Note: the PDK is modified. The flow below ran on ASAP7 with modified .lib files, in which the cells' delays, pin capacitances and power were randomly rescaled. The results are therefore not those of the original ASAP7. The other PDK files (.lef, .gds, wire RC) are unchanged.

[config.mk]
export PLATFORM = asap7
export DESIGN_NAME = img_scaler_engine
export DESIGN_NICKNAME = d
export VERILOG_FILES = /design/src/rtl/scaler_pkg.sv /design/src/rtl/scaler_block_accum.sv /design/src/rtl/img_scaler_engine.sv
export SDC_FILE = /design/constraint.sdc
export NUM_CORES = 1
export LEC_CHECK = 0
export BUFFER_PORTS_ARGS = -buffer_cell BUFx2_ASAP7_75t_R
export CORE_MARGIN = 1.2
export CORE_UTILIZATION = 40
export CORNER = TC
export CTS_CLUSTER_DIAMETER = 25
export DETAILED_ROUTE_END_ITERATION = 6
export GPL_TIMING_DRIVEN = 0
export PLACE_DENSITY = 0.66
export SLEW_MARGIN = 10
export SYNTH_ARGS = -nofsm -noshare
export SYNTH_HDL_FRONTEND = slang
export SYNTH_SLANG_ARGS = --single-unit
export TC_NLDM_LIB_FILES = /design/modified/asap7sc7p5t_AO_RVT_TT_nldm_211120.lib /design/modified/asap7sc7p5t_INVBUF_RVT_TT_nldm_220122.lib /design/modified/asap7sc7p5t_OA_RVT_TT_nldm_211120.lib /design/modified/asap7sc7p5t_SIMPLE_RVT_TT_nldm_211120.lib /design/modified/asap7sc7p5t_SEQ_RVT_TT_nldm_220123.lib
[constraint.sdc]
# times in ps, capacitances in fF
create_clock -name clk -period 690 [get_ports clk]
set_input_delay 0 -clock clk [delete_from_list [all_inputs] [get_ports clk]]
set_output_delay 0 -clock clk [all_outputs]
set_load 2 [all_outputs]
[src/rtl/scaler_pkg.sv]
// Shared types for the image-scaling engine: op encoding, FSM states
// and accumulator sizing used by the block-average unit.
package scaler_pkg;

    typedef enum logic [1:0] {
        OP_COPY = 2'd0,
        OP_UP   = 2'd1,
        OP_DEC  = 2'd2,
        OP_AVG  = 2'd3
    } op_e;

    typedef enum logic [1:0] {
        S_IDLE  = 2'd0,
        S_RUN   = 2'd1,
        S_DRAIN = 2'd2,
        S_DONE  = 2'd3
    } state_e;

    localparam int PIX_W_DEF    = 8;
    localparam int MAX_LOG2_DEF = 2;

    // A block of F*F pixels needs 2*log2(F) extra bits of headroom.
    localparam int ACC_W = PIX_W_DEF + 2 * MAX_LOG2_DEF;

    function automatic int acc_w(input int pix_w, input int max_log2);
        return pix_w + 2 * max_log2;
    endfunction

endpackage

[src/rtl/scaler_block_accum.sv]
// Block-average unit: clears on the first pixel of a block, accumulates
// the rest, and presents floor(sum / F^2) combinationally.
// Ports: clk, reset (async, active-low), vld_i (pixel valid),
//   clr_i (first pixel of block), k_i (log2 F), pix_i (pixel in),
//   avg_o (average including the current pixel).
module scaler_block_accum
    import scaler_pkg::*;
#(
    parameter int PIX_W    = PIX_W_DEF,
    parameter int MAX_LOG2 = MAX_LOG2_DEF,
    parameter int ACC_W    = acc_w(PIX_W, MAX_LOG2)
) (
    input  logic             clk,
    input  logic             reset,
    input  logic             vld_i,
    input  logic             clr_i,
    input  logic [1:0]       k_i,
    input  logic [PIX_W-1:0] pix_i,
    output logic [PIX_W-1:0] avg_o
);

    logic [ACC_W-1:0] acc_q;
    logic [ACC_W-1:0] acc_d;
    logic [ACC_W-1:0] sum;

    always_comb begin
        sum   = (clr_i ? '0 : acc_q) + ACC_W'(pix_i);
        acc_d = vld_i ? sum : acc_q;
        // Divide by F^2 = shift by 2k; the result always fits in PIX_W.
        avg_o = PIX_W'(sum >> {k_i, 1'b0});
    end

    always_ff @(posedge clk or negedge reset) begin
        if (!reset) begin
            acc_q <= '0;
        end else begin
            acc_q <= acc_d;
        end
    end

endmodule

[src/rtl/img_scaler_engine.sv]
// Image-scaling engine: streams ROM pixels, writes scaled pixels to RAM.
// Ops COPY/UP/DEC/AVG at factor 1<<k; start/busy/done handshake.
// Ports: clk, reset (async, active-low), start, op, fact_log2, abort,
//   busy, done, err, rom_addr, rom_data, ram_wraddr, ram_data, ram_wren.
// Build option: SCALER_AVG_EN compiles in the block-average datapath.
module img_scaler_engine
    import scaler_pkg::*;
#(
    parameter int SRC_W    = 160,
    parameter int SRC_H    = 120,
    parameter int DST_W    = 640,
    parameter int PIX_W    = 8,
    parameter int ADDR_W   = 19,
    parameter int MAX_LOG2 = 2
) (
    input  logic              clk,
    input  logic              reset,
    input  logic              start,
    input  logic [1:0]        op,
    input  logic [1:0]        fact_log2,
    input  logic              abort,
    output logic              busy,
    output logic              done,
    output logic              err,
    output logic [ADDR_W-1:0] rom_addr,
    input  logic [PIX_W-1:0]  rom_data,
    output logic [ADDR_W-1:0] ram_wraddr,
    output logic [PIX_W-1:0]  ram_data,
    output logic              ram_wren
);

    localparam logic [ADDR_W-1:0] SW  = ADDR_W'(SRC_W);
    localparam logic [ADDR_W-1:0] SH  = ADDR_W'(SRC_H);
    localparam logic [ADDR_W-1:0] DW  = ADDR_W'(DST_W);
    localparam logic [ADDR_W-1:0] ONE = ADDR_W'(1);

    state_e state_q, state_d;
    op_e    op_q, op_d, op_in;
    logic [1:0] k_q, k_d;
    logic       err_q, err_d;

    // Output-pixel coordinates and sub-block / replication counters.
    logic [ADDR_W-1:0] ox_q, ox_d, oy_q, oy_d;
    logic [ADDR_W-1:0] bx_q, bx_d, by_q, by_d;

    // Source pointers: read row, read column, block column, block row.
    logic [ADDR_W-1:0] row_q, row_d, col_q, col_d;
    logic [ADDR_W-1:0] cx_q, cx_d, base_q, base_d;

    // Destination pointers for the pixel being read.
    logic [ADDR_W-1:0] dst_row_q, dst_row_d, dst_q, dst_d;

    logic [ADDR_W-1:0] rom_addr_q, rom_addr_d;

    // Stage tracking the read whose data arrives this cycle.
    logic              p1_vld_q, p1_vld_d;
    logic              p1_last_q, p1_last_d;
    logic [ADDR_W-1:0] p1_dst_q, p1_dst_d;

    logic [ADDR_W-1:0] wr_addr_q, wr_addr_d;
    logic [PIX_W-1:0]  wr_data_q, wr_data_d;
    logic              wren_q, wren_d;

    logic [ADDR_W-1:0] f, fm1, sw_k, xlast, ylast;
    logic [ADDR_W-1:0] nb_cx, nb_base;
    logic              is_avg, pix_done, row_adv, fin, k_bad, bad_req;
    logic [PIX_W-1:0]  pix_out;

    assign op_in = op_e'(op);
    assign k_bad = int'(fact_log2) > MAX_LOG2;

`ifdef SCALER_AVG_EN
    assign bad_req = k_bad;
    assign is_avg  = (op_q == OP_AVG);
`else
    assign bad_req = k_bad || (op_in == OP_AVG);
    assign is_avg  = 1'b0;
`endif

    assign f    = ONE << k_q;
    assign fm1  = f - ONE;
    assign sw_k = SW << k_q;

    assign xlast = (op_q == OP_UP) ? (SW << k_q) - ONE
                                   : (SW >> k_q) - ONE;
    assign ylast = (op_q == OP_UP) ? (SH << k_q) - ONE
                                   : (SH >> k_q) - ONE;

    // Non-average ops finish a pixel on every read.
    assign pix_done = !is_avg || ((bx_q == fm1) && (by_q == fm1));
    assign row_adv  = (ox_q == xlast);
    assign fin      = row_adv && (oy_q == ylast) && pix_done;

    // Next block origin for DEC/COPY and for AVG at block end.
    assign nb_cx   = row_adv ? '0 : cx_q + f;
    assign nb_base = row_adv ? base_q + sw_k : base_q;

    always_comb begin
        state_d   = state_q;
        op_d      = op_q;
        k_d       = k_q;
        err_d     = err_q;
        ox_d      = ox_q;
        oy_d      = oy_q;
        bx_d      = bx_q;
        by_d      = by_q;
        row_d     = row_q;
        col_d     = col_q;
        cx_d      = cx_q;
        base_d    = base_q;
        dst_row_d = dst_row_q;
        dst_d     = dst_q;
        p1_vld_d  = 1'b0;
        p1_last_d = p1_last_q;
        p1_dst_d  = p1_dst_q;

        unique case (state_q)
            S_IDLE: begin
                if (start) begin
                    err_d   = bad_req;
                    state_d = bad_req ? S_DONE : S_RUN;
                    // k=0 degenerates to COPY; COPY ignores k.
                    op_d    = (fact_log2 == 2'd0) ? OP_COPY : op_in;
                    k_d     = (op_in == OP_COPY) ? 2'd0 : fact_log2;
                    ox_d      = '0;
                    oy_d      = '0;
                    bx_d      = '0;
                    by_d      = '0;
                    row_d     = '0;
                    col_d     = '0;
                    cx_d      = '0;
                    base_d    = '0;
                    dst_row_d = '0;
                    dst_d     = '0;
                end
            end
            S_RUN: begin
                if (abort) begin
                    state_d = S_IDLE;
                end else begin
                    p1_vld_d  = 1'b1;
                    p1_last_d = pix_done;
                    p1_dst_d  = dst_q;
                    if (fin) begin
                        state_d = S_DRAIN;
                    end else begin
                        if (pix_done) begin
                            if (row_adv) begin
                                ox_d      = '0;
                                oy_d      = oy_q + ONE;
                                dst_row_d = dst_row_q + DW;
                                dst_d     = dst_row_q + DW;
                            end else begin
                                ox_d  = ox_q + ONE;
                                dst_d = dst_q + ONE;
                            end
                        end
                        unique case (op_q)
                            OP_UP: begin
                                // bx/by count output repeats of one source pixel.
                                if (row_adv) begin
                                    col_d = '0;
                                    bx_d  = '0;
                                    if (by_q == fm1) begin
                                        by_d  = '0;
                                        row_d = row_q + SW;
                                    end else begin
                                        by_d = by_q + ONE;
                                    end
                                end else if (bx_q == fm1) begin
                                    bx_d  = '0;
                                    col_d = col_q + ONE;
                                end else begin
                                    bx_d = bx_q + ONE;
                                end
                            end
`ifdef SCALER_AVG_EN
                            OP_AVG: begin
                                // Raster walk inside the F x F block.
                                if (bx_q != fm1) begin
                                    bx_d  = bx_q + ONE;
                                    col_d = col_q + ONE;
                                end else if (by_q != fm1) begin
                                    bx_d  = '0;
                                    by_d  = by_q + ONE;
                                    row_d = row_q + SW;
                                    col_d = cx_q;
                                end else begin
                                    bx_d   = '0;
                                    by_d   = '0;
                                    cx_d   = nb_cx;
                                    col_d  = nb_cx;
                                    base_d = nb_base;
                                    row_d  = nb_base;
                                end
                            end
`endif
                            default: begin
                                cx_d   = nb_cx;
                                col_d  = nb_cx;
                                base_d = nb_base;
                                row_d  = nb_base;
                            end
                        endcase
                    end
                end
            end
            S_DRAIN: begin
                if (abort) begin
                    state_d = S_IDLE;
                end else if (!p1_vld_q) begin
                    state_d = S_DONE;
                end
            end
            S_DONE: begin
                state_d = S_IDLE;
            end
        endcase

        rom_addr_d = row_d + col_d;

        // p1 is only valid in RUN/DRAIN, so abort alone kills the write.
        wren_d    = p1_vld_q && p1_last_q && !abort;
        wr_addr_d = wr_addr_q;
        wr_data_d = wr_data_q;
        if (p1_vld_q && p1_last_q) begin
            wr_addr_d = p1_dst_q;
            wr_data_d = pix_out;
        end
    end

`ifdef SCALER_AVG_EN
    localparam int AW = acc_w(PIX_W, MAX_LOG2);

    logic             p1_first_q;
    logic [PIX_W-1:0] avg_pix;

    always_ff @(posedge clk or negedge reset) begin
        if (!reset) begin
            p1_first_q <= 1'b0;
        end else begin
            p1_first_q <= (bx_q == '0) && (by_q == '0);
        end
    end

    scaler_block_accum #(
        .PIX_W    (PIX_W),
        .MAX_LOG2 (MAX_LOG2),
        .ACC_W    (AW)
    ) u_accum (
        .clk   (clk),
        .reset (reset),
        .vld_i (p1_vld_q && is_avg),
        .clr_i (p1_first_q),
        .k_i   (k_q),
        .pix_i (rom_data),
        .avg_o (avg_pix)
    );

    assign pix_out = is_avg ? avg_pix : rom_data;
`else
    assign pix_out = rom_data;
`endif

    always_ff @(posedge clk or negedge reset) begin
        if (!reset) begin
            state_q    <= S_IDLE;
            op_q       <= OP_COPY;
            k_q        <= '0;
            err_q      <= 1'b0;
            ox_q       <= '0;
            oy_q       <= '0;
            bx_q       <= '0;
            by_q       <= '0;
            row_q      <= '0;
            col_q      <= '0;
            cx_q       <= '0;
            base_q     <= '0;
            dst_row_q  <= '0;
            dst_q      <= '0;
            rom_addr_q <= '0;
            p1_vld_q   <= 1'b0;
            p1_last_q  <= 1'b0;
            p1_dst_q   <= '0;
            wr_addr_q  <= '0;
            wr_data_q  <= '0;
            wren_q     <= 1'b0;
        end else begin
            state_q    <= state_d;
            op_q       <= op_d;
            k_q        <= k_d;
            err_q      <= err_d;
            ox_q       <= ox_d;
            oy_q       <= oy_d;
            bx_q       <= bx_d;
            by_q       <= by_d;
            row_q      <= row_d;
            col_q      <= col_d;
            cx_q       <= cx_d;
            base_q     <= base_d;
            dst_row_q  <= dst_row_d;
            dst_q      <= dst_d;
            rom_addr_q <= rom_addr_d;
            p1_vld_q   <= p1_vld_d;
            p1_last_q  <= p1_last_d;
            p1_dst_q   <= p1_dst_d;
            wr_addr_q  <= wr_addr_d;
            wr_data_q  <= wr_data_d;
            wren_q     <= wren_d;
        end
    end

    assign busy       = (state_q == S_RUN) || (state_q == S_DRAIN);
    assign done       = (state_q == S_DONE);
    assign err        = err_q;
    assign rom_addr   = rom_addr_q;
    assign ram_wraddr = wr_addr_q;
    assign ram_data   = wr_data_q;
    assign ram_wren   = wren_q;

endmodule

[asap7_excerpts/config.mk]
# From asap7/config.mk (excerpt)
# A value set with ?= is a default, which the design's own settings replace.
export DONT_USE_CELLS          = *x1p*_ASAP7* *xp*_ASAP7*
export DONT_USE_CELLS          += SDF* ICG*
export IO_PLACER_H             ?= M4
export IO_PLACER_V             ?= M5
export PLACE_DENSITY ?= 0.60
export MIN_ROUTING_LAYER       ?= M2
export MIN_CLK_ROUTING_LAYER   ?= M4
export MAX_ROUTING_LAYER       ?= M7
[asap7_excerpts/tech.lef]
# From asap7/lef/asap7_tech_1x_201209.lef (excerpt)
LAYER M1
  TYPE ROUTING ;
  DIRECTION VERTICAL ;
  PITCH 0.036 ;
  WIDTH 0.018 ;
END M1
LAYER M2
  TYPE ROUTING ;
  DIRECTION HORIZONTAL ;
  WIDTH 0.018 ;
  PITCH 0.045 0.036 ;
END M2
LAYER M3
  TYPE ROUTING ;
  DIRECTION VERTICAL ;
  PITCH 0.036 ;
  WIDTH 0.018 ;
END M3
LAYER M4
  TYPE ROUTING ;
  DIRECTION HORIZONTAL ;
  PITCH 0.048 ;
  WIDTH 0.024 ;
END M4
LAYER M5
  TYPE ROUTING ;
  DIRECTION VERTICAL ;
  PITCH 0.048 ;
  WIDTH 0.024 ;
END M5
LAYER M6
  TYPE ROUTING ;
  DIRECTION HORIZONTAL ;
  PITCH 0.064 ;
  WIDTH 0.032 ;
END M6
LAYER M7
  TYPE ROUTING ;
  DIRECTION VERTICAL ;
  PITCH 0.064 ;
  WIDTH 0.032 ;
  TYPE ROUTING ;
  DIRECTION VERTICAL ;
END M7
# From asap7/lef/asap7sc7p5t_28_R_1x_220121a.lef (excerpt)
SITE asap7sc7p5t
  CLASS CORE ;
  SIZE 0.054 BY 0.270 ;
END asap7sc7p5t
[asap7_excerpts/setRC.tcl]
# From asap7/setRC.tcl (excerpt)
# kohm/um and fF/um, for estimates until the routed wires are extracted.
set_layer_rc -layer M2 -resistance 4.62311E-02 -capacitance 1.84542E-01
set_layer_rc -layer M3 -resistance 3.63251E-02 -capacitance 1.53955E-01
set_layer_rc -layer M4 -resistance 2.03083E-02 -capacitance 1.89434E-01
set_layer_rc -layer M5 -resistance 1.93005E-02 -capacitance 1.71593E-01
set_layer_rc -layer M6 -resistance 1.18619E-02 -capacitance 1.76146E-01
set_layer_rc -layer M7 -resistance 1.25311E-02 -capacitance 1.47030E-01
set_wire_rc -signal -resistance 3.23151E-02 -capacitance 1.73323E-01
set_wire_rc -clock -resistance 5.13971E-02 -capacitance 1.44549E-01
[asap7_excerpts/modified/cells.lib]
/* modified .lib: these are not the original PDK's values */
/* Excerpt of the modified library that the flow read. Cells: for some kinds of gate, the type with
   the most instances after synthesis (run 1). Some cells of the worst setup path after layout (run
   1) are included. Some of that path's arcs have their delay table, with only the index points near
   the path's slews and loads. Where several tables fit an arc's edges, the slowest sets its delay;
   tables that set no delay on this path are left out. Further tables are examples, with their first
   few index points only. Units and nominal conditions, the same in each file, are given once.
   Everything else is left out. */
/* /design/modified/asap7sc7p5t_AO_RVT_TT_nldm_211120.lib (modified) */
library (asap7sc7p5t_AO_RVT_TT_nldm_211120) {
  delay_model : table_lookup;
  capacitive_load_unit (1,ff);
  leakage_power_unit : "1pW";
  time_unit : "1ps";
  voltage_unit : "1V";
  nom_voltage : 0.7;
  lu_table_template (delay_template_7x7_x1) {
    variable_1 : input_net_transition;
    variable_2 : total_output_net_capacitance;
  }
  power_lut_template (power_template_7x7_x1) {
    variable_1 : input_transition_time;
    variable_2 : total_output_net_capacitance;
  }
  cell (AO21x1_ASAP7_75t_R) {
    area : 0.08748;
    leakage_power () {
      value : 207.479;
    }
    pin (Y) {
      direction : output;
      function : "(A1 * A2) + (B)";
      max_capacitance : 46.08;
      internal_power () {
        related_pin : "B";
        when : "(!A1 * !A2)";
        rise_power (power_template_7x7_x1) {
          index_1 ("5, 10, 20");
          index_2 ("0.72, 1.44");
          values ( \
            "0.124319, 0.129305", \
            "0.119202, 0.123907", \
            "0.114188, 0.118153" \
          );
        }
      }
    }
    pin (A1) {
      direction : input;
      capacitance : 0.43926;
    }
    pin (A2) {
      direction : input;
      capacitance : 0.450316;
    }
    pin (B) {
      direction : input;
      capacitance : 0.450882;
    }
  }
  cell (AO32x1_ASAP7_75t_R) {
    area : 0.11664;
    pin (Y) {
      direction : output;
      function : "(A1 * A2 * A3) + (B1 * B2)";
      max_capacitance : 46.08;
      timing () {
        related_pin : "A2";
        timing_sense : positive_unate;
        timing_type : combinational;
        when : "(A1 * A3 * B1 * !B2)";
        cell_rise (delay_template_7x7_x1) {
          index_1 ("20, 40, 80");
          index_2 ("0.72, 1.44");
          values ( \
            "15.1828, 17.3614", \
            "17.5919, 19.8143", \
            "21.0929, 23.3391" \
          );
        }
      }
    }
    pin (A1) {
      direction : input;
      capacitance : 0.396895;
    }
    pin (A2) {
      direction : input;
      capacitance : 0.329329;
    }
    pin (A3) {
      direction : input;
      capacitance : 0.367608;
    }
    pin (B1) {
      direction : input;
      capacitance : 0.35001;
    }
    pin (B2) {
      direction : input;
      capacitance : 0.316895;
    }
  }
}
/* /design/modified/asap7sc7p5t_INVBUF_RVT_TT_nldm_220122.lib (modified) */
library (asap7sc7p5t_INVBUF_RVT_TT_nldm_211120) {
  lu_table_template (delay_template_7x7_x1) {
    variable_1 : input_net_transition;
    variable_2 : total_output_net_capacitance;
  }
  cell (BUFx2_ASAP7_75t_R) {
    area : 0.0729;
    leakage_power () {
      value : 189.632;
    }
    pin (Y) {
      direction : output;
      function : "A";
      max_capacitance : 92.16;
    }
    pin (A) {
      direction : input;
      capacitance : 0.65182;
    }
  }
  cell (BUFx4f_ASAP7_75t_R) {
    area : 0.11664;
    pin (Y) {
      direction : output;
      function : "A";
      max_capacitance : 184.32;
      timing () {
        related_pin : "A";
        timing_sense : positive_unate;
        timing_type : combinational;
        cell_fall (delay_template_7x7_x1) {
          index_1 ("40, 80");
          index_2 ("2.88, 5.76, 11.52, 23.04");
          values ( \
            "23.61, 26.1494, 30.4474, 38.3214", \
            "30.5023, 33.2178, 37.6461, 45.609" \
          );
        }
      }
    }
    pin (A) {
      direction : input;
      capacitance : 1.22511;
    }
  }
  cell (INVx1_ASAP7_75t_R) {
    area : 0.04374;
    leakage_power () {
      value : 72.6455;
    }
    pin (Y) {
      direction : output;
      function : "!A";
      max_capacitance : 46.08;
      timing () {
        related_pin : "A";
        timing_sense : negative_unate;
        timing_type : combinational;
        cell_rise (delay_template_7x7_x1) {
          index_1 ("10, 20, 40");
          index_2 ("1.44, 2.88");
          values ( \
            "12.0805, 18.0054", \
            "15.8793, 22.0112", \
            "21.5265, 29.3655" \
          );
        }
      }
    }
    pin (A) {
      direction : input;
      capacitance : 0.638526;
    }
  }
}
/* /design/modified/asap7sc7p5t_OA_RVT_TT_nldm_211120.lib (modified) */
library (asap7sc7p5t_OA_RVT_TT_nldm_211120) {
  lu_table_template (delay_template_7x7_x1) {
    variable_1 : input_net_transition;
    variable_2 : total_output_net_capacitance;
  }
  cell (OA211x2_ASAP7_75t_R) {
    area : 0.11664;
    pin (Y) {
      direction : output;
      function : "(A1 * B * C) + (A2 * B * C)";
      max_capacitance : 92.16;
      timing () {
        related_pin : "A2";
        timing_sense : positive_unate;
        timing_type : combinational;
        cell_rise (delay_template_7x7_x1) {
          index_1 ("5, 10, 20");
          index_2 ("1.44, 2.88");
          values ( \
            "16.1407, 18.7417", \
            "16.9745, 19.5813", \
            "18.8941, 21.5205" \
          );
        }
      }
    }
    pin (A1) {
      direction : input;
      capacitance : 0.434402;
    }
    pin (A2) {
      direction : input;
      capacitance : 0.460048;
    }
    pin (B) {
      direction : input;
      capacitance : 0.350493;
    }
    pin (C) {
      direction : input;
      capacitance : 0.359964;
    }
  }
  cell (OA21x2_ASAP7_75t_R) {
    area : 0.10206;
    leakage_power () {
      value : 321.858;
    }
    pin (Y) {
      direction : output;
      function : "(A1 * B) + (A2 * B)";
      max_capacitance : 92.16;
    }
    pin (A1) {
      direction : input;
      capacitance : 0.493669;
    }
    pin (A2) {
      direction : input;
      capacitance : 0.520553;
    }
    pin (B) {
      direction : input;
      capacitance : 0.509662;
    }
  }
}
/* /design/modified/asap7sc7p5t_SIMPLE_RVT_TT_nldm_211120.lib (modified) */
library (asap7sc7p5t_SIMPLE_RVT_TT_nldm_211120) {
  lu_table_template (delay_template_7x7_x1) {
    variable_1 : input_net_transition;
    variable_2 : total_output_net_capacitance;
  }
  power_lut_template (power_template_7x7_x1) {
    variable_1 : input_transition_time;
    variable_2 : total_output_net_capacitance;
  }
  cell (AND3x1_ASAP7_75t_R) {
    area : 0.08748;
    leakage_power () {
      value : 160.208;
    }
    pin (Y) {
      direction : output;
      function : "(A * B * C)";
      max_capacitance : 46.08;
    }
    pin (A) {
      direction : input;
      capacitance : 0.607448;
    }
    pin (B) {
      direction : input;
      capacitance : 0.569605;
    }
    pin (C) {
      direction : input;
      capacitance : 0.568859;
    }
  }
  cell (AND4x1_ASAP7_75t_R) {
    area : 0.10206;
    pin (Y) {
      direction : output;
      function : "(A * B * C * D)";
      max_capacitance : 46.08;
      timing () {
        related_pin : "A";
        timing_sense : positive_unate;
        timing_type : combinational;
        cell_rise (delay_template_7x7_x1) {
          index_1 ("5, 10, 20, 40");
          index_2 ("2.88, 5.76, 11.52");
          values ( \
            "22.9089, 30.3851, 44.4982", \
            "23.5896, 31.067, 45.1746", \
            "25.1812, 32.6617, 46.7777", \
            "28.3801, 35.8941, 50.0282" \
          );
        }
      }
    }
    pin (A) {
      direction : input;
      capacitance : 0.612459;
    }
    pin (B) {
      direction : input;
      capacitance : 0.569097;
    }
    pin (C) {
      direction : input;
      capacitance : 0.565783;
    }
    pin (D) {
      direction : input;
      capacitance : 0.584812;
    }
  }
  cell (FAx1_ASAP7_75t_R) {
    area : 0.20412;
    pin (CON) {
      direction : output;
      function : "(!A * !B) + (!A * !CI) + (!B * !CI)";
      max_capacitance : 46.08;
      timing () {
        related_pin : "B";
        timing_sense : negative_unate;
        timing_type : combinational;
        when : "(A * !CI)";
        cell_fall (delay_template_7x7_x1) {
          index_1 ("20, 40, 80");
          index_2 ("1.44, 2.88, 5.76, 11.52");
          values ( \
            "13.6272, 18.2587, 27.3495, 45.4221", \
            "17.0785, 21.7978, 30.9676, 48.994", \
            "22.3407, 28.4355, 38.4593, 56.5543" \
          );
        }
      }
    }
    pin (SN) {
      direction : output;
      function : "(A * B * !CI) + (A * !B * CI) + (!A * B * CI) + (!A * !B * !CI)";
      max_capacitance : 46.08;
    }
    pin (A) {
      direction : input;
      capacitance : 1.97312;
    }
    pin (B) {
      direction : input;
      capacitance : 2.15645;
    }
    pin (CI) {
      direction : input;
      capacitance : 1.61402;
    }
  }
  cell (MAJx2_ASAP7_75t_R) {
    area : 0.13122;
    leakage_power () {
      value : 176.977;
    }
    pin (Y) {
      direction : output;
      function : "(A * B) + (A * C) + (B * C)";
      max_capacitance : 92.16;
    }
    pin (A) {
      direction : input;
      capacitance : 0.645427;
    }
    pin (B) {
      direction : input;
      capacitance : 1.21793;
    }
    pin (C) {
      direction : input;
      capacitance : 1.03573;
    }
  }
  cell (NAND2x1_ASAP7_75t_R) {
    area : 0.08748;
    leakage_power () {
      value : 148.714;
    }
    pin (Y) {
      direction : output;
      function : "(!A) + (!B)";
      max_capacitance : 46.08;
      timing () {
        related_pin : "A";
        timing_sense : negative_unate;
        timing_type : combinational;
        cell_rise (delay_template_7x7_x1) {
          index_1 ("5, 10, 20");
          index_2 ("0.72, 1.44, 2.88");
          values ( \
            "6.12249, 7.87137, 11.2825", \
            "7.13457, 8.94086, 12.3406", \
            "9.29291, 11.0652, 14.507" \
          );
        }
      }
    }
    pin (A) {
      direction : input;
      capacitance : 0.821852;
    }
    pin (B) {
      direction : input;
      capacitance : 0.821975;
    }
  }
  cell (NOR2x1_ASAP7_75t_R) {
    area : 0.08748;
    leakage_power () {
      value : 117.35;
    }
    pin (Y) {
      direction : output;
      function : "(!A * !B)";
      max_capacitance : 46.08;
      timing () {
        related_pin : "A";
        timing_sense : negative_unate;
        timing_type : combinational;
        cell_rise (delay_template_7x7_x1) {
          index_1 ("5, 10");
          index_2 ("0.72, 1.44, 2.88");
          values ( \
            "9.02126, 11.7484, 17.1208", \
            "10.4828, 13.2314, 18.6318" \
          );
        }
      }
    }
    pin (A) {
      direction : input;
      capacitance : 1.08147;
    }
    pin (B) {
      direction : input;
      capacitance : 1.09855;
    }
  }
  cell (OR3x1_ASAP7_75t_R) {
    area : 0.08748;
    leakage_power () {
      value : 132.374;
    }
    pin (Y) {
      direction : output;
      function : "(A) + (B) + (C)";
      max_capacitance : 46.08;
      timing () {
        related_pin : "B";
        timing_sense : positive_unate;
        timing_type : combinational;
        cell_fall (delay_template_7x7_x1) {
          index_1 ("10, 20, 40, 80");
          index_2 ("0.72, 1.44, 2.88");
          values ( \
            "25.4278, 28.619, 33.9037", \
            "27.5598, 30.7523, 36.034", \
            "31.5473, 34.7787, 40.1037", \
            "37.5501, 40.9464, 46.4585" \
          );
        }
      }
    }
    pin (A) {
      direction : input;
      capacitance : 0.479122;
    }
    pin (B) {
      direction : input;
      capacitance : 0.44798;
    }
    pin (C) {
      direction : input;
      capacitance : 0.448212;
    }
  }
  cell (TIEHIx1_ASAP7_75t_R) {
    area : 0.04374;
    leakage_power () {
      value : 0.832991;
    }
    pin (H) {
      direction : output;
      function : "1";
    }
  }
  cell (XNOR2x2_ASAP7_75t_R) {
    area : 0.16038;
    leakage_power () {
      value : 227.076;
    }
    pin (Y) {
      direction : output;
      function : "(A * B) + (!A * !B)";
      max_capacitance : 92.16;
      timing () {
        related_pin : "B";
        timing_sense : negative_unate;
        timing_type : combinational;
        when : "!A";
        cell_rise (delay_template_7x7_x1) {
          index_1 ("5, 10");
          index_2 ("1.44, 2.88, 5.76");
          values ( \
            "21.4327, 23.9426, 28.5077", \
            "22.6004, 25.0935, 29.6595" \
          );
        }
      }
      internal_power () {
        related_pin : "B";
        when : "!A";
        rise_power (power_template_7x7_x1) {
          index_1 ("5, 10");
          index_2 ("1.44, 2.88");
          values ( \
            "0.519072, 0.527381", \
            "0.514876, 0.52284" \
          );
        }
      }
    }
    pin (A) {
      direction : input;
      capacitance : 1.06019;
    }
    pin (B) {
      direction : input;
      capacitance : 1.02498;
    }
  }
}
/* /design/modified/asap7sc7p5t_SEQ_RVT_TT_nldm_220123.lib (modified) */
library (asap7sc7p5t_SEQ_RVT_TT_nldm_220123) {
  lu_table_template (delay_template_7x7) {
    variable_1 : input_net_transition;
    variable_2 : total_output_net_capacitance;
  }
  power_lut_template (passive_power_template_7x1) {
    variable_1 : input_transition_time;
  }
  cell (DFFASRHQNx1_ASAP7_75t_R) {
    area : 0.37908;
    leakage_power () {
      value : 510.742;
    }
    pin (QN) {
      direction : output;
      function : "IQN";
      max_capacitance : 46.08;
      timing () {
        related_pin : "CLK";
        timing_sense : non_unate;
        timing_type : rising_edge;
        cell_fall (delay_template_7x7) {
          index_1 ("10, 20, 40");
          index_2 ("5.76, 11.52");
          values ( \
            "66.7233, 84.2351", \
            "69.4475, 86.9608", \
            "74.0416, 91.5673" \
          );
        }
      }
    }
    pin (CLK) {
      direction : input;
      capacitance : 0.527705;
      internal_power () {
        when : "(!D * !RESETN * !SETN * !QN)";
        rise_power (passive_power_template_7x1) {
          index_1 ("5, 10, 20");
          values ( \
            "0.301726, 0.298442, 0.292928" \
          );
        }
      }
    }
    pin (D) {
      direction : input;
      capacitance : 0.640314;
    }
    pin (RESETN) {
      direction : input;
      capacitance : 0.843361;
    }
    pin (SETN) {
      direction : input;
      capacitance : 1.23057;
    }
    ff (IQN,IQNN) {
      clear : "!SETN";
      clocked_on : "CLK";
      next_state : "!D";
      preset : "!RESETN";
    }
  }
}
# results with the modified .lib
Word-level counts from Yosys, hierarchy flattened
Cells that the tools add are included.
Widths: inputs -> output; s select.
- flip-flop bits (word level): 265
- output and inout bits: 50
- word-level logic and storage cells: 145
- bits of input ports: 16
- eq/ne operators: 17
- order comparisons: 1
- bitwise operators: 1
- muxes and demuxes: 66
- reductions and logical operators: 18
- shift-type cells: 5
- add/subtract/negate cells: 16
- operator list (operator ; number):
    $mux 19 ; 45
    $pmux 19 s2 ; 10
    $add 19x1->19 const B ; 6
    $sub 19x1->19 const B ; 5
    $eq 19x19->1 ; 4
    $add 19x19->19 ; 3
    $add 19x10->19 const B ; 1
    $add 19x8->19 const B ; 1
    $shl 1x2->19 const A ; 1
    $shl 7x2->19 const A ; 1
    $shl 8x2->19 const A ; 1
    $shr 7x2->19 const A ; 1
    $shr 8x2->19 const A ; 1
    $mux 2 ; 8
    $reduce_and 5->1 ; 3
    $ne 2x2->1 const B ; 6
    $pmux 2 s4 ; 1
    $eq 2x2->1 const B ; 3
    $logic_not 2->1 ; 3
    $ne 3x3->1 const B ; 2
    $reduce_and 6->1 ; 1
    $eq 2x1->1 const B ; 2
    $reduce_and 2->1 ; 2
    $reduce_and 4->1 ; 1
    other kinds (8) ; 12

Depth between registers and ports, before layout
Gate-level depths: netlist (run 1).
- depth in word-level cells: 10
- gate-level depth with buffers: 23
- gate-level depth less buffers: 19

Worst setup path after synthesis (run 1)
No wires, ideal clock.
- kind: reg2reg
- start: reg k_q[0]
- end: reg rom_addr_q[10] (netlist: rom_addr[10])
- required time: 675.0 ps
- period minus slack after synthesis: 518.4 ps
- path buffers: 5
- arrival time: 503.4 ps
- stages on the path, launching flop included: 23
- library setup time: 15.0 ps
- setup slack: 171.6 ps
- cell sequence: DFFASRHQNx1 > BUFx4f > OR5x1 > NAND2x1 > AND4x1 > AND2x2 > AO21x1 > BUFx2 > BUFx2 > BUFx2 > AO32x1 > BUFx2 > FAx1 > INVx1 > OR4x1 > AO31x2 > OA21x2 > OA211x2 > AOI211x1 > OR3x1 > AND2x2 > MAJx2 > XNOR2x2
- cells in the longest elaborated chain, start to end: 10
- elaborated cells on any way between the ends: 34
- classes of those cells: add/sub: 8; eq/ne: 4; shift: 5; mux: 16; reduce/logical: 1
- ends and longest elaborated chain (what ; line ; source):
    from (decl) ; img_scaler_engine.sv:39 ; logic [1:0] k_q, k_d;
    from (signal assigned) ; img_scaler_engine.sv:291 ; k_q <= k_d;
    $shr 8x2->19 (tied with other cells) ; img_scaler_engine.sv:85 ; : (SW >> k_q) - ONE;
    $sub 19x1->19 (on tied branches) ; img_scaler_engine.sv:85, img_scaler_engine.sv:81, img_scaler_engine.sv:84 ;
    $mux 19 or $eq 19x19->1 (tied branches) ; img_scaler_engine.sv:84, img_scaler_engine.sv:170 ;
    $eq 19x19->1 or $mux 19 (tied branches) ; img_scaler_engine.sv:91, img_scaler_engine.sv:170 ;
    $mux 19 (on tied branches) ; img_scaler_engine.sv:95, img_scaler_engine.sv:161 ;
    $mux 19 ; img_scaler_engine.sv:158 ; unique case (op_q)
    $mux 19 (*) ; img_scaler_engine.sv:144 ; if (fin) begin
    $mux 19 (*) ; img_scaler_engine.sv:138 ; if (abort) begin
    $pmux 19 s2 (*) ; img_scaler_engine.sv:117 ; unique case (state_q)
    named net col_d[1] ; img_scaler_engine.sv:47 ; logic [ADDR_W-1:0] row_q, row_d, col_q, col_d;
    $add 19x19->19 (*) ; img_scaler_engine.sv:220 ; rom_addr_d = row_d + col_d;
    named net rom_addr_d[10] ; img_scaler_engine.sv:53 ; logic [ADDR_W-1:0] rom_addr_q, rom_addr_d;
    to (signal assigned) ; img_scaler_engine.sv:303 ; rom_addr_q <= rom_addr_d;
    to (decl) ; img_scaler_engine.sv:53 ;
Mark *: on every way through the listed nets, which the timed path passes. The rest lies on a longest branch.
A chain may end at the register's enable or synchronous reset.

Final worst setup path (run 1)
Same ends and word-level chain as after synthesis.

Cells and area after synthesis (run 1), for the excerpt's cell types
- cells by type (library cell ; number ; total area (um2)):
    DFFASRHQNx1 ; 253 ; 95.907
    INVx1 ; 166 ; 7.261
    AO21x1 ; 138 ; 12.072
    BUFx2 ; 120 ; 8.748
    NAND2x1 ; 106 ; 9.273
    OA21x2 ; 101 ; 10.308
    OR3x1 ; 100 ; 8.748
    AND3x1 ; 90 ; 7.873
    XNOR2x2 ; 66 ; 10.585
    NOR2x1 ; 44 ; 3.849
    AO32x1 ; 40 ; 4.666
    AND4x1 ; 29 ; 2.960
    OA211x2 ; 26 ; 3.033
    MAJx2 ; 15 ; 1.968
    FAx1 ; 3 ; 0.612
    BUFx4f ; 1 ; 0.117
    TIEHIx1 ; 1 ; 0.044
    types not in the excerpt (25) ; 410 ; 48.362
    total ; 1709 ; 236.386

Cell delays on the worst setup path of the routed design (run 1)
With extracted wires. A load is pins plus wire; the timer also models wire resistance, so a delay can differ from the table's value at that load.
- kind: reg2reg
- launch clock arrival: 68.8 ps
- arcs (library cell ; pins ; edges ; wire delay to the input (ps) ; slew at the input (ps) ; fanout ; load capacitance (fF) ; arc delay (ps)):
    DFFASRHQNx1 ; CLK->QN ; rise->fall ; 0.0 ; 13.6 ; 9 ; 10.20 ; 80.6
    BUFx4f ; A->Y ; fall->fall ; 0.7 ; 72.9 ; 10 ; 7.87 ; 33.2
    OR5x1 ; D->Y ; fall->fall ; 1.3 ; 17.4 ; 2 ; 1.43 ; 46.0
    NAND2x1 ; A->Y ; fall->rise ; 0.1 ; 19.8 ; 2 ; 1.21 ; 10.4
    AND4x1 ; A->Y ; rise->rise ; 0.1 ; 11.2 ; 6 ; 5.76 ; 30.1
    AND2x2 ; A->Y ; rise->rise ; 1.4 ; 37.4 ; 9 ; 8.06 ; 24.7
    AO21x1 ; A1->Y ; rise->rise ; 0.3 ; 25.9 ; 2 ; 1.24 ; 13.5
    BUFx2 ; A->Y ; rise->rise ; 0.0 ; 9.0 ; 10 ; 7.96 ; 25.4
    BUFx2 ; A->Y ; rise->rise ; 1.7 ; 33.5 ; 10 ; 7.10 ; 30.2
    BUFx2 ; A->Y ; rise->rise ; 1.2 ; 30.1 ; 10 ; 10.84 ; 33.7
    AO32x1 ; A2->Y ; rise->rise ; 0.3 ; 45.5 ; 1 ; 0.75 ; 18.1
    BUFx2 ; A->Y ; rise->rise ; 0.1 ; 8.3 ; 3 ; 4.51 ; 20.1
    FAx1 ; B->CON ; rise->fall ; 0.5 ; 20.1 ; 4 ; 3.16 ; 19.1
    INVx1 ; A->Y ; fall->rise ; 0.2 ; 29.5 ; 3 ; 2.71 ; 24.6
    OR4x1 ; A->Y ; rise->rise ; 0.1 ; 31.7 ; 1 ; 0.89 ; 18.7
    AO31x2 ; A2->Y ; rise->rise ; 0.1 ; 10.5 ; 1 ; 0.57 ; 11.7
    OA21x2 ; B->Y ; rise->rise ; 0.0 ; 6.1 ; 3 ; 1.50 ; 13.9
    OA211x2 ; A2->Y ; rise->rise ; 0.1 ; 8.1 ; 2 ; 1.72 ; 17.1
    AOI211x1 ; C->Y ; rise->fall ; 0.2 ; 9.9 ; 4 ; 3.59 ; 10.7
    OR3x1 ; B->Y ; fall->fall ; 0.4 ; 32.7 ; 2 ; 1.30 ; 32.7
    AND2x2 ; A->Y ; fall->fall ; 0.1 ; 14.5 ; 1 ; 1.19 ; 13.9
    MAJx2 ; C->Y ; fall->fall ; 0.1 ; 5.6 ; 1 ; 0.97 ; 14.4
    XNOR2x2 ; B->Y ; fall->rise ; 0.0 ; 5.8 ; 1 ; 0.85 ; 20.6
- arrival time: 641.6 ps
- required time: 745.1 ps
- setup slack: 103.5 ps

# results with the modified .lib
==> flow_metrics.env, run 1 <==
export IMPL_r2r_cells=22
export IMPL_critical_path_class="reg -> reg"
export IMPL_vias_per_cell=7.76
export IMPL_finalCriticalPeriod_ps=586
export IMPL_ys_top_cells_by_area="DFFASRHQNx1, AO21x1, XNOR2x2, OA21x2, OAI21x1"
export IMPL_syn_to_final_growth_pct=13.7
export IMPL_tritoncts="done"
export IMPL_cp_depth=22
export IMPL_status="complete, no violations"
export IMPL_cts_buffers=15
export IMPL_grt_pass1_wl_mm=8.36
export IMPL_final_util=0.461
export IMPL_cp_arrival_ps=642
export IMPL_dp_cells=2207
export IMPL_synth_top_area_share=0.406
export IMPL_ys_seq_area_frac=0.406
export IMPL_wl_per_cell_um=2.37
export IMPL_fin_cells=2290
export IMPL_grt_total_usage=0.0897
export IMPL_cts_max_path_buffers=3
export IMPL_clk_latency_ps=72
export IMPL_initial_utilization=0.406
export IMPL_layout_drive_gt1_share=0.317
export IMPL_setup_tns_ps=0
export IMPL_antennaDiodeCount=0
export IMPL_synth_area_um2=236
export IMPL_critPathMaxStageDelay_ps=81
export IMPL_grt_pass1_vias=15729
export IMPL_rsz0062_at_grt="no"
export IMPL_overflow=0
export IMPL_final_hold_viol_count=0
export IMPL_cts_repair_resized=0
export IMPL_ys_flop_type="DFFASRHQNx1"
export IMPL_finalMaxSlewViolations=0
export IMPL_period_share=0.850
export IMPL_finalNetCount=2124
export IMPL_num_vias=17778
export IMPL_comb_power_share=0.493
export IMPL_synth_avg_cell_area_um2=0.138
export IMPL_hold_class="in -> reg"
export IMPL_drt_total_wl_mm=5.43
export IMPL_netSwitchingPower_mw=0.751
export IMPL_power_mw=2.13
export IMPL_yosys_area_top_type="DFFASRHQNx1"
export IMPL_synth_yosys_warnings=1
export IMPL_p_leak_nw=321
export IMPL_cts_htree_levels=1
export IMPL_die_x_um=26.7
export IMPL_yosysMostFrequentCell="DFFASRHQNx1"
export IMPL_core_area_um2=583
export IMPL_grt_max_degree=92
export IMPL_drc_errors=0
export IMPL_worstHoldStart="fact_log2[1]"
export IMPL_crit_path_frequent_cell="BUFx2"
export IMPL_power_frac_seq=0.296
export IMPL_holdWs_ps=4.62
export IMPL_die_height_um=26.7
export IMPL_hpwl_mm=3.99
export IMPL_critPathCaptureType="flip-flop"
export IMPL_ir_drop_uv=2700
export IMPL_cts_setup_buffers=0
export IMPL_power_internal_mw=1.38
export IMPL_drt_first_pass_iters=4
export IMPL_yosys_register_bits=253
export IMPL_cts_root_buffer="BUFx8"
export IMPL_start_kind="flip-flop"
export IMPL_critPathRequiredTime_ps=745
export IMPL_cts_sinks=253
export IMPL_crit_path_cell_trace="BUFx4f, OR5x1, NAND2x1, AND4x1, AND2x2, AO21x1, BUFx2, BUFx2, BUFx2, AO32x1, BUFx2, FAx1, INVx1, OR4x1, AO31x2, OA21x2, OA211x2, AOI211x1, OR3x1, AND2x2, MAJx2, XNOR2x2"
export IMPL_worstSetupStartpoint="k_q[0]"
export IMPL_rr_startpoint="k_q[0]"
export IMPL_fmax_ghz=1.71
export IMPL_cp_top_family="simple AND/OR/NAND/NOR gates"
export IMPL_io_buffers=65
export IMPL_async_flop_share=1.00
export IMPL_cap_violations=0
export IMPL_dieArea_um2=713
export IMPL_postCtsHoldBufs=59
export IMPL_maxSlewHeadroom=0.289
export IMPL_finalSetupViolCount=0
export IMPL_min_path_cells=6
export IMPL_io_pins=66
export IMPL_synthTopCellsByCount="DFFASRHQNx1, INVx1, AO21x1"
export IMPL_path_clk_slew_ps=14
export IMPL_power_density_nw_per_um2=7920
export IMPL_power_frac_clock=0.210
export IMPL_drtIter0Drc=543
export IMPL_crit_path_max_fanout=10
export IMPL_rows=89
export IMPL_ant_nets=0
export IMPL_routabilityCongestion=0.596
export IMPL_tightest_slew_ps=228
export IMPL_cpMaxStageDelayCell="DFFASRHQNx1"
export IMPL_ys_types=42
export IMPL_netlist_instances=1709
export IMPL_swShare=0.353
export IMPL_skew_ps=7.68
export IMPL_cp_num_buf_inv=6
-- routing by layer --
layer / track usage / wire length, um
M2: 0.218 / 2060
M3: 0.189 / 2710
M4: 0.0142 / 551
M5: 0.0137 / 109
M6: 0 / 0
M7: 0 / 0
-- worst min-delay path, delay by kind of cell --
family / cells / cell delay (ps)
AOI/OAI and AO/OA: 2 / 29
buffers and inverters: 4 / 56
-- through the flow --
step           setup slack, ps  area, um2
2_1_floorplan              172        247
3_3_place_gp               113        257
3_5_place_dp               111        259
4_1_cts                    109        269
5_1_grt                   86.6        269
6_report                   104        269
-- cell families (layout without fill, tap and decap cells) --
| group | Yosys count | in the layout | share of synthesized area |
|---|---|---|---|
| xor+xnor | 97 | 97 | 0.0658 |
| compound gates | 475 | 475 | 0.225 |
| fa+ha+maj | 18 | 18 | 0.0109 |
| other cells | 1 | 253 | 0.000185 |
| buf+inv | 293 | 444 | 0.0707 |
| flops | 253 | 253 | 0.406 |
| simple gates | 572 | 572 | 0.222 |
-- power groups by stage --
stage / Combinational (mW) / Sequential [mW] / Clock, mW
5_1_grt: 1.09 / 0.638 / 0.466
2_1_floorplan: 0.823 / 0.625 / 0
6_report: 1.05 / 0.631 / 0.448
3_3_place_gp: 1.00 / 0.639 / 0
4_1_cts: 1.04 / 0.631 / 0.453
3_5_place_dp: 1.02 / 0.639 / 0
-- area by class of cell --
cell class                 instances  area, um2
fill                            2921        314
multi-input combinational       1162        124
sequential                       253       95.9
tie                              253       11.1
timing repair buffer             127       10.5
buffer                           124       9.24
inverter                         169       7.46
clock buffer                      21       5.51
tap                              178       5.19
clock inverter                     3      0.190
-- path summary, 6_finish.rpt --
path,end,slack [ps]
worst min-delay path,op_q[0],5
worst max-delay path,rom_addr[10],104
worst max register to register,rom_addr[10],104
worst min register to register,p1_dst_q[13],42
min in group asynchronous,bx_q[12],7
max in group asynchronous,p1_dst_q[9],505
-- layout by cell type (no fill, tap or decap), drive strengths merged --
cell type  synthesis  layout
OAI21             84      84
OA21             101     101
AND5              11      11
AO31               5       5
OR3              100     100
AOI211             5       5
BUF              124     272
OR4               40      40
AO33               3       3
NAND2            106     106
AND3              90      90
TIEHI              1     253
OA31               9       9
NOR3               5       5
NAND3              4       4
XOR2              31      31
AOI22              3       3
OR5               15      15
AOI221             1       1
AO21             138     138
OR2               50      50
AO32              40      40
AO211              2       2
OA211             26      26
DFFASRHQN        253     253
AND4              29      29
AO221             11      11
OA22               7       7
INV              169     172
NOR2              44      44
XNOR2             66      66
FA                 3       3
AND2              78      78
OAI22             10      10
MAJ               15      15
AO22               8       8
AOI21             22      22
No activity file was read; power rests on OpenSTA's default activity.
==> inputs of run 2 (changes only) <==
clock period = 544 ps   (was 690 ps; I/O delays follow)
# results with the modified .lib
==> flow_metrics.env, run 2 (synthesis gave the netlist of run 1 again) <==
export IMPL_status="complete, no violations"
export IMPL_path_clk_slew_ps=15
export IMPL_grt_total_usage=0.0899
export IMPL_dp_slack_ps=-34.6
export IMPL_hold_class="in -> reg"
export IMPL_tightest_slew_ps=214
export IMPL_drt_first_pass_iters=4
export IMPL_cpMaxStageDelayCell="DFFASRHQNx1"
export IMPL_wl_m2_mm=2.06
export IMPL_finalSetupViolCount=0
export IMPL_tritoncts="done"
export IMPL_final_util=0.463
export IMPL_crit_path_frequent_cell="OR4x1"
export IMPL_cap_violations=0
export IMPL_rows=89
export IMPL_final_hold_viol_count=0
export IMPL_cp_arrival_ps=592
export IMPL_syn_to_final_growth_pct=14.2
export IMPL_fill_cells=2940
export IMPL_finalMaxSlewViolations=0
export IMPL_finalCriticalPeriod_ps=538
export IMPL_wl_per_cell_um=2.36
export IMPL_finalNetCount=2135
export IMPL_fmax_ghz=1.86
export IMPL_initial_utilization=0.406
export IMPL_die_height_um=26.7
export IMPL_cts_buffers=15
export IMPL_skew_ps=7.53
export IMPL_antennaDiodeCount=0
export IMPL_period_share=0.988
export IMPL_ir_drop_uv=3440
export IMPL_overflow=0
export IMPL_grt_pass1_wl_mm=8.38
export IMPL_grt_max_degree=92
export IMPL_dieArea_um2=713
export IMPL_hpwl_mm=3.99
export IMPL_cts_htree_levels=1
export IMPL_power_mw=2.72
export IMPL_wl_m4_um=548
export IMPL_num_vias=17765
export IMPL_holdWs_ps=4.20
export IMPL_crit_path_max_fanout=10
export IMPL_crit_path_cell_trace="BUFx2, NAND2x1, OA211x2, OA21x2, OA211x2, AO21x1, AO21x1, BUFx6f, OR4x1, OR4x1, OR3x1, OR5x1, OR4x1, OR3x1, XOR2x2, AND2x2"
export IMPL_critical_path_class="reg -> reg"
export IMPL_cts_root_buffer="BUFx8"
export IMPL_setup_tns_ps=0
export IMPL_cts_max_path_buffers=3
export IMPL_wl_m3_mm=2.72
export IMPL_layout_drive_gt1_share=0.322
export IMPL_die_x_um=26.7
export IMPL_layout_common_cells="DFFASRHQNx1, TIEHIx1, BUFx2"
export IMPL_maxSlewHeadroom=0.331
export IMPL_core_area_um2=583
export IMPL_routabilityCongestion=0.596
export IMPL_drtIter0Drc=594
export IMPL_p_leak_nw=324
export IMPL_critPathCaptureType="flip-flop"
export IMPL_clk_latency_ps=72
export IMPL_cp_top_family="simple AND/OR/NAND/NOR gates"
export IMPL_ff2ff_setup_slack_ps=6
export IMPL_grt_pass1_vias=15768
export IMPL_vias_per_cell=7.72
export IMPL_critPathRequiredTime_ps=598
export IMPL_io_pins=66
export IMPL_power_density_nw_per_um2=10100
export IMPL_fin_ws_ps=6.35
export IMPL_drc_errors=0
export IMPL_cts_sinks=253
export IMPL_start_kind="flip-flop"
export IMPL_io_buffers=65
export IMPL_critPathMaxStageDelay_ps=62
export IMPL_cp_num_buf_inv=2
export IMPL_drt_total_wl_mm=5.44
export IMPL_ant_nets=0
[run 2: cell count changes in the layout (fill, tap and decap cells not counted)]
| cell | before | now |
|---|---|---|
| INVx1 | 168 | 166 |
| BUFx4f | 1 | 3 |
| AND4x2 | 0 | 1 |
| BUFx2 | 243 | 236 |
| BUFx3 | 1 | 16 |
| BUFx6f | 2 | 3 |
| AND4x1 | 29 | 28 |
| INVx2 | 1 | 3 |
[run 2: layer usage]
metal,part of all wire,track usage
M2,0.38,0.218
M3,0.50,0.190
M5,0.020,0.0137
M7,0,0
M6,0,0
M4,0.10,0.0143
[run 2: metrics by stage]
step,cell area [um2],instances
6_report,270,2301
5_1_grt,270,2301
4_1_cts,269,2296
3_5_place_dp,259,2207
3_3_place_gp,257,2204
2_1_floorplan,247,1961
[run 2: power breakdown]
part           switching [mW]  internal (mW)
Sequential              0.117          0.676
Combinational           0.623          0.739
Clock                   0.215          0.353
Total                   0.956           1.77
[run 2: final cells by class]
cell class	count	area (um2)	area share
Tie cell	253	11.1	0.0410
Tap cell	178	5.19	0.0192
Multi-Input combinational cell	1162	124	0.458
Buffer	123	9.32	0.0345
Inverter	169	7.49	0.0278
Sequential cell	253	95.9	0.355
Clock buffer	21	5.51	0.0204
Clock inverter	3	0.190	0.000702
Timing Repair Buffer	139	11.6	0.0428
[run 2: worst min-delay path, delay by kind of cell]
family                 cells  cell delay [ps]
AND/OR/NAND/NOR            1               12
buffers and inverters      4               49
AO/OA/AOI/OAI              1               10
[run 2: timing repair]
item,in CTS,in global routing
resized for setup,4,7
setup endpoints to repair,8,7
setup buffers,6,6
pin swaps,0,3
hold buffers,59,0
endpoints found under the hold margin,169,0
[run 2: final timing paths]
check	to	start	depth (start not counted)
min reg2reg	p1_dst_q[13]	p1_dst_q[13]	1
min	ram_data[0]	rom_data[0]	6
max in group asynchronous	p1_dst_q[9]	reset	9
max	bx_q[18]	op_q[1]	16
min in group asynchronous	bx_q[12]	reset	7
max reg2reg	bx_q[18]	op_q[1]	16
==> inputs of run 3 (changes only) <==
CELL_PAD_IN_SITES_DETAIL_PLACEMENT = 0   (was unset)
CELL_PAD_IN_SITES_GLOBAL_PLACEMENT = 1   (was unset)
PLACE_DENSITY = 0.76   (was 0.66)
# results with the modified .lib
==> flow_metrics.env, run 3 (synthesis gave the netlist of run 1 again) <==
export IMPL_status="complete, no violations"
export IMPL_layout_drive_gt1_share=0.325
export IMPL_skew_ps=7.77
export IMPL_antennaDiodeCount=0
export IMPL_cts_root_buffer="BUFx8"
export IMPL_drt_total_wl_mm=5.49
export IMPL_grt_total_usage=0.0904
export IMPL_cts_max_path_buffers=3
export IMPL_finalSetupViolCount=0
export IMPL_die_x_um=26.7
export IMPL_min_path_cells=6
export IMPL_critPathRequiredTime_ps=599
export IMPL_overflow=0
export IMPL_wl_per_cell_um=2.38
export IMPL_start_kind="flip-flop"
export IMPL_dp_cells=2207
export IMPL_drt_first_pass_iters=4
export IMPL_finalMaxSlewViolations=0
export IMPL_ir_drop_uv=3750
export IMPL_drtIter0Drc=367
export IMPL_hpwl_mm=4.05
export IMPL_worstHoldStart="rom_data[0]"
export IMPL_grt_max_degree=95
export IMPL_crit_path_max_fanout=10
export IMPL_syn_to_final_growth_pct=14.6
export IMPL_core_area_um2=583
export IMPL_fin_cells=2309
export IMPL_vias_per_cell=7.67
export IMPL_cp_arrival_ps=584
export IMPL_period_share=0.973
export IMPL_rsz0062_at_grt="no"
export IMPL_cts_htree_levels=1
export IMPL_clk_latency_ps=71
export IMPL_grt_pass1_wl_mm=8.37
export IMPL_tightest_slew_ps=185
export IMPL_reg2reg_to="rom_addr[10]"
export IMPL_fmax_ghz=1.89
export IMPL_io_buffers=65
export IMPL_finalNetCount=2143
export IMPL_power_mw=2.73
export IMPL_power_density_nw_per_um2=10100
export IMPL_critPathCaptureType="flip-flop"
export IMPL_setup_tns_ps=0
export IMPL_die_height_um=26.7
export IMPL_cts_buffers=15
export IMPL_routabilityCongestion=0.585
export IMPL_critical_path_class="reg -> reg"
export IMPL_io_pins=66
export IMPL_cts_sinks=253
export IMPL_final_hold_viol_count=0
export IMPL_layout_common_cells="DFFASRHQNx1, TIEHIx1, BUFx2"
export IMPL_holdWs_ps=4.32
export IMPL_grt_pass1_vias=15433
export IMPL_drc_errors=0
export IMPL_num_vias=17705
export IMPL_finalCriticalPeriod_ps=529
export IMPL_p_leak_nw=327
export IMPL_maxSlewHeadroom=0.421
export IMPL_hold_end="ram_data[0]"
export IMPL_fill_cells=2960
export IMPL_ant_nets=0
export IMPL_hold_class="in -> reg"
export IMPL_path_clk_slew_ps=15
export IMPL_cap_violations=0
export IMPL_dieArea_um2=713
export IMPL_rr_startpoint="k_q[0]"
export IMPL_r2r_cells=24
export IMPL_ff2ff_setup_slack_ps=15
export IMPL_rows=89
export IMPL_initial_utilization=0.406
export IMPL_tritoncts="done"
-- run 3: worst max path at each step --
stage	start	to	slack (ps)	cells after the start
after global placement	k_q[0]	rom_addr[18]	-35	22
after global routing	op_q[1]	bx_q[18]	2	17
final	k_q[0]	rom_addr[10]	15	24
after detailed placement	k_q[0]	rom_addr[14]	-37	22
after CTS	k_q[0]	rom_addr[18]	0.4	22
after floorplan	k_q[0]	rom_addr[10]	26	22
-- run 3: report_power, final --
group / switching [mW] / leakage, nW / internal [mW]
registers: 0.116 / 68.1 / 0.676
clock network: 0.217 / 12.3 / 0.357
logic: 0.627 / 246 / 0.739
total: 0.960 / 327 / 1.77
-- run 3: stage by stage --
stage | utilization | instance area, um2 | worst slack, ps
floorplan | - | 247 | 25.6
global placement | 0.442 | 257 | -35.5
detailed placement | 0.444 | 259 | -37.3
CTS | 0.463 | 270 | 0.380
global route | 0.465 | 271 | 1.90
finish | 0.465 | 271 | 15.0
-- run 3: layout make-up --
| type | instances | area, um2 | share of cell area |
|---|---|---|---|
| plain buffers | 124 | 9.45 | 0.0349 |
| clock buffers | 20 | 5.51 | 0.0203 |
| clock inverters | 4 | 0.262 | 0.000969 |
| inverters | 169 | 7.49 | 0.0277 |
| multi-input cells | 1162 | 124 | 0.457 |
| flip-flops and latches | 253 | 95.9 | 0.354 |
| well taps | 178 | 5.19 | 0.0192 |
| tie cells | 253 | 11.1 | 0.0409 |
| repair buffers | 146 | 12.2 | 0.0449 |
-- run 3: layer usage --
| layer | vias to the layer above | GRT usage | wire [um] | share of wire |
|---|---|---|---|---|
| M7 | - | 0 | 0 | 0 |
| M1 | 6502 | - | - | - |
| M6 | 0 | 0 | 0 | 0 |
| M4 | 89 | 0.0147 | 485 | 0.088 |
| M3 | 975 | 0.189 | 2730 | 0.50 |
| M5 | 2 | 0.0102 | 75 | 0.014 |
| M2 | 10137 | 0.225 | 2200 | 0.40 |
-- run 3: critical path, stage by stage, from the launching register on --
cell and delay, ps:
DFFASRHQNx1 51, BUFx3 22, BUFx4f 20, OR5x1 46, NAND2x1 11, AND4x2 28, AND2x4 18, AO21x1 13
BUFx3 21, BUFx4f 22, OA21x2 14, BUFx2 20, AND3x1 24, FAx1 20, BUFx3 20, AND2x2 12
AOI211x1 8, AO31x2 12, OA21x2 14, OA211x2 17, AOI211x1 11, OR3x1 33, AND2x2 14, MAJx2 14
XNOR2x2 20
-- run 3: repair_timing --
item	CTS	global route
endpoints found under the hold margin	218	0
hold buffers	60	0
setup buffers	8	10
gates resized for setup	5	12
setup endpoints to repair	8	7
pin swaps	0	4
